$ cat config.mk
export PLATFORM = asap7
export DESIGN_NAME = multiport_reg_file
export DESIGN_NICKNAME = d
export VERILOG_FILES = /design/src/rtl/multiport_reg_file.sv
export SDC_FILE = /design/constraint.sdc
export NUM_CORES = 1
export LEC_CHECK = 0
export BUFFER_PORTS_ARGS = -buffer_cell BUFx2_ASAP7_75t_R
export CORE_ASPECT_RATIO = 0.6
export CORE_UTILIZATION = 35
export CORNER = BC
export CTS_BUF_LIST = BUFx8_ASAP7_75t_R
export DETAILED_ROUTE_END_ITERATION = 8
export PLACE_DENSITY = 0.65
export SLEW_MARGIN = 25
export SYNTH_ARGS = -nofsm -noshare
export SYNTH_HDL_FRONTEND = slang
export SYNTH_SLANG_ARGS = --single-unit
$ cat constraint.sdc
# times in ps, capacitances in fF
create_clock -name clk -period 270 [get_ports clk]
set_clock_uncertainty 10 [all_clocks]
set_input_delay 13.5 -clock clk [delete_from_list [all_inputs] [get_ports clk]]
set_output_delay 13.5 -clock clk [all_outputs]
set_load 0.5 [all_outputs]
$ cat src/rtl/multiport_reg_file.sv
// Two-read / one-write register file with a busy scoreboard.
// After reset the file sweeps every entry to zero (CLEAR) before it accepts
// writes or reservations (READY). Reads are combinational, with optional
// same-cycle write forwarding and an optional hard-wired zero register.
module multiport_reg_file #(
  parameter int DATA_W   = 32,
  parameter int ADDR_W   = 5,
  parameter int ZERO_REG = 1,
  parameter int BYPASS   = 1
) (
  input  logic              clk,
  input  logic              rst,
  input  logic [ADDR_W-1:0] ra,
  input  logic [ADDR_W-1:0] rb,
  input  logic [ADDR_W-1:0] wr,
  input  logic [DATA_W-1:0] wd,
  input  logic              we,
  input  logic              rsv_en,
  input  logic [ADDR_W-1:0] rsv_addr,
  output logic [DATA_W-1:0] rda,
  output logic [DATA_W-1:0] rdb,
  output logic              busy_a,
  output logic              busy_b,
  output logic              ready
);

  localparam int DEPTH  = 2 ** ADDR_W;
  localparam int NPORTS = 2;

  typedef enum logic {
    CLEAR = 1'b0,
    READY = 1'b1
  } state_t;

  state_t              state_q;
  logic [ADDR_W-1:0]   cnt_q;
  logic [DATA_W-1:0]   mem [DEPTH];
  logic [DEPTH-1:0]    busy_vec;

  // File is usable only once the sweep has finished and reset is not held;
  // every read-side output is forced to zero otherwise.
  logic active;
  logic wr_ok;
  logic rsv_ok;

  // Register 0 is hard-wired to zero when ZERO_REG is set.
  function automatic logic is_zero_reg(input logic [ADDR_W-1:0] a);
    return (ZERO_REG != 0) && (a == '0);
  endfunction

  assign active = (state_q == READY) && !rst;
  assign wr_ok  = active && we && !is_zero_reg(wr);
  assign rsv_ok = active && rsv_en && !is_zero_reg(rsv_addr);
  assign ready  = active;

  // Clear-sweep FSM: walk cnt over every entry, then park in READY.
  always_ff @(posedge clk) begin
    if (rst) begin
      state_q <= CLEAR;
      cnt_q   <= '0;
    end else begin
      case (state_q)
        CLEAR: begin
          if (cnt_q == ADDR_W'(DEPTH - 1)) begin
            state_q <= READY;
          end else begin
            cnt_q <= cnt_q + ADDR_W'(1);
          end
        end
        READY: begin
          state_q <= READY;
        end
        default: begin
          state_q <= CLEAR;
          cnt_q   <= '0;
        end
      endcase
    end
  end

  // Storage array: zeroed one entry per cycle by the sweep, otherwise written
  // by the write port. Reset alone never touches the contents.
  always_ff @(posedge clk) begin
    if (!rst) begin
      if (state_q == CLEAR) begin
        mem[cnt_q] <= '0;
      end else if (wr_ok) begin
        mem[wr] <= wd;
      end
    end
  end

  // One scoreboard bit per register; a reservation on the same edge as a
  // write to that register takes priority so the entry stays busy.
  genvar gi;
  generate
    for (gi = 0; gi < DEPTH; gi++) begin : g_busy
      if ((ZERO_REG != 0) && (gi == 0)) begin : g_zero
        assign busy_vec[gi] = 1'b0;
      end else begin : g_bit
        logic busy_q;

        // Set on reservation, cleared on write-back, cleared by reset.
        always_ff @(posedge clk) begin
          if (rst) begin
            busy_q <= 1'b0;
          end else if (rsv_ok && (rsv_addr == ADDR_W'(gi))) begin
            busy_q <= 1'b1;
          end else if (wr_ok && (wr == ADDR_W'(gi))) begin
            busy_q <= 1'b0;
          end
        end

        assign busy_vec[gi] = busy_q;
      end
    end
  endgenerate

  // Read ports share one implementation; index 0 is port A, 1 is port B.
  logic [NPORTS*DATA_W-1:0] rd_data_flat;
  logic [NPORTS-1:0]        rd_busy_flat;

  generate
    for (gi = 0; gi < NPORTS; gi++) begin : g_rd
      logic [ADDR_W-1:0] addr;
      logic [DATA_W-1:0] data;
      logic              busy;
      logic              fwd;

      assign addr = (gi == 0) ? ra : rb;
      assign fwd  = (BYPASS != 0) && we && (wr == addr);

      // Zero register beats forwarding; forwarding beats the stored value.
      // A forwarded register reads not-busy unless it is also being
      // reserved this cycle, in which case the stored busy bit is shown.
      always_comb begin
        data = '0;
        busy = 1'b0;
        if (active && !is_zero_reg(addr)) begin
          if (fwd) begin
            data = wd;
            busy = (rsv_en && (rsv_addr == addr)) ? busy_vec[addr] : 1'b0;
          end else begin
            data = mem[addr];
            busy = busy_vec[addr];
          end
        end
      end

      assign rd_data_flat[gi*DATA_W +: DATA_W] = data;
      assign rd_busy_flat[gi]                  = busy;
    end
  endgenerate

  assign rda    = rd_data_flat[0 +: DATA_W];
  assign rdb    = rd_data_flat[DATA_W +: DATA_W];
  assign busy_a = rd_busy_flat[0];
  assign busy_b = rd_busy_flat[1];

endmodule

==> results.md <==
* Status: finished, violations left
* Failing checks: setup timing
* Vias in the first global route at 62520
* Synth Cell Area at 903.6 sq um
* Fraction of layout cells with a size suffix above 1 at 0.4346
* Final Cycle Share at 1.238
* Core area at 2567 sq um
* R2R depth at 12
* Global-route wire length before repair at 41140 microns
* R2R Path End: mem[28][28]
* Worst r2r src: state_q
* # diodes at 0
* Worst EP required at 247 ps
* Area Growth Syn to Fin at 11.06%
* HPWL reported at the end of detailed placement at 20520 microns
* Syn_nets at 7518
* Rel. slew slack at 0.3482
* Clk Latency, worst-skew pair at 84 ps
* Hold Crit Endpoint: mem[4][24]
* All-layer global routing usage at 0.1215
* Routed Antenna Nets at 0
* Hold depth at 7
* Least-Margin Pin Slew at 208.6 ps
* Initial DRC count at 1975
* Finished Layout Cells at 8408
* Arrival time at the worst endpoint at 311 ps
* Crit-path max FO at 6
* RSZ-0062 raised after global routing: yes
* Final hold violations at 0
* CTS Buf Count at 112
* Synth top area share at 0.3424
* Hold Path Origin: wr[0]
* Largest net degree at the start of global routing at 53
* Final setup fails at 1084
* Yosys warns at 1
* Hold Path Class: input port to flip-flop
* Post-Place Cells at 7925
* Wire length per cell at 3.566 microns
* Rows at 145
* CTS tree: done
* # port buffers at 122
* Starting Density at 0.3521
* Clock root cell: BUFx8
* # IOs at 123
* Synth Flop Type: DFFHQNx1
* 1st-pass router iterations at 6
* DRC Markers at 0
* DR vias at 75540
* Most frequent cells in the layout: NAND2x1, DFFHQNx1, AO21x1
* MaxCap Viol Count at 0
* Yosys reg bits at 1061
* RD Place Congestion at 0.6238
* PD cells at 16230 nW/um^2
* Worst setup EP type: output port
* Startpoint Class: flip-flop
* Nets at 7933
* Setup TNS at -29150 ps
* H-tree levels at 3
* M3 WL post-DR at 12150 microns
* Cell leakage power at 757.9 nW
* PnR worst setup slack at -64.16 ps
* Clock Sinks at 1061
* Post-Syn Instances at 7462
* Die H at 41.36 microns
* Via density at 8.984
* Final Max Slew Viols at 0
* Most common cell after layout, fill and taps aside: NAND2x1
* Library cells used by synthesis at 36
* Worst reg-to-reg setup slack at -50 ps
* CTS max path bufs at 3
* Die Area at 2796 sq um
* Fmax at 2.993 GHz
* Synth area leader: DFFHQNx1
* Area contributors post-synth: DFFHQNx1, NAND2x1, OA21x2
* Avg Synthesized Cell Area at 0.1211 sq um
* M2 WL at 11340 microns
* Maximum vdd drop at 6131 uV
* WL final at 29980 microns
* Clock transition at path regs at 13 ps
* Min cycle time layout at 334.2 ps
* Sequential cell area fraction in the yosys report at 0.3424
* Ys async rst share at 0
* Setup CP Type: flip-flop to output port
* Die W at 67.60 microns
* Routed M4 length at 5854 microns
* Total gr overflow at 0
kinds of logic after synthesis:
logic type,share of synthesized area
xor gates and xnor gates,0.003372
and+or+nand+nor,0.2462
buffers and inverters,0.08677
DFF,0.3424
AOI/OAI and AO/OA,0.3213
critical path: stages (launching register included):
cell and delay (ps):
DFFHQNx1 38, OR2x2 23, INVx4 6, OA21x2 18
INVx2 6, OR3x2 26, BUFx12f 15, BUFx12f 24
AOI21x1 19, OR3x1 17, BUFx3 13
area by class of cell:
cell class | instances | area (sq um)
timing repair buffer | 1059 | 115.5
clock buffer | 150 | 26.24
sequential | 1061 | 309.4
fill | 11580 | 1563
inverter | 369 | 16.32
tap | 437 | 12.74
multi-input combinational | 5274 | 519.7
clock inverter | 58 | 3.572
Yosys cell counts (5+ instances only):
cell type / n
AND2x2: 725
AND3x1: 60
AND4x1: 29
AO21x1: 920
AO221x1: 35
AO22x1: 218
AO32x1: 21
AOI21x1: 83
AOI221x1: 65
BUFx12f: 12
BUFx2: 591
BUFx3: 93
BUFx4f: 40
BUFx6f: 22
DFFHQNx1: 1061
INVx1: 368
NAND2x1: 1194
NOR2x1: 214
OA211x2: 387
OA21x2: 892
OA33x2: 65
OAI21x1: 36
OR2x2: 41
OR3x1: 239
OR4x1: 18
XNOR2x2: 14
XOR2x2: 5
power breakdown:
part	switching (mW)	internal (mW)	total, mW
registers	0.762	7.04	7.81
logic	1.45	2.17	3.61
clock network	2.30	2.56	4.87
repair_timing:
item | in CTS | in global routing
pin swaps | 76 | 38
setup buffers | 24 | 34
setup endpoints to repair | 769 | 1086
hold endpoints to repair | 1029 | 2
gates resized for setup | 156 | 109
cloned | 12 | 14
hold buffers | 199 | 1
metrics by stage:
step / util / power, mW / hold slack, ps / setup slack (ps) / area, sq um
floorplan: - / 10.93 / 15.93 / 0.3277 / 903.6
global placement: 0.3663 / 11.43 / 29.47 / -17.51 / 940.1
detailed placement: 0.3663 / 11.46 / 29.43 / -20.14 / 940.1
CTS: 0.3874 / 16.20 / 0.2028 / -72.01 / 994.3
global route: 0.3910 / 16.63 / 5.744 / -77.09 / 1004
finish: 0.3910 / 16.29 / 12.42 / -64.16 / 1004
metal layers:
layer,share of wire,global-route usage
M6,0.0020,0.0009702
M4,0.20,0.06091
M5,0.019,0.01551
M2,0.38,0.3159
M7,0.000033,0
M3,0.41,0.2061
sequential cells by signal (all words and copies together), names as in the netlist:
| register | flops |
|---|---|
| mem | 1024 |
| cnt_q | 5 |
| g_busy.g_bit.busy_q | 31 |
| state_q | 1 |
how the worst max path moves through the flow:
stage | start | to | slack (ps) | depth (start not counted)
2_1_floorplan | state_q | mem[16][23] | 0.3 | 11
3_3_place_gp | wr[0] | mem[17][18] | -18 | 10
3_5_place_dp | wr[0] | mem[17][22] | -20 | 10
4_1_cts | state_q | rda[2] | -72 | 10
5_1_grt | state_q | rda[15] | -77 | 11
6_report | state_q | rda[9] | -64 | 10
Note: power is estimated with default switching activity, not from simulation.
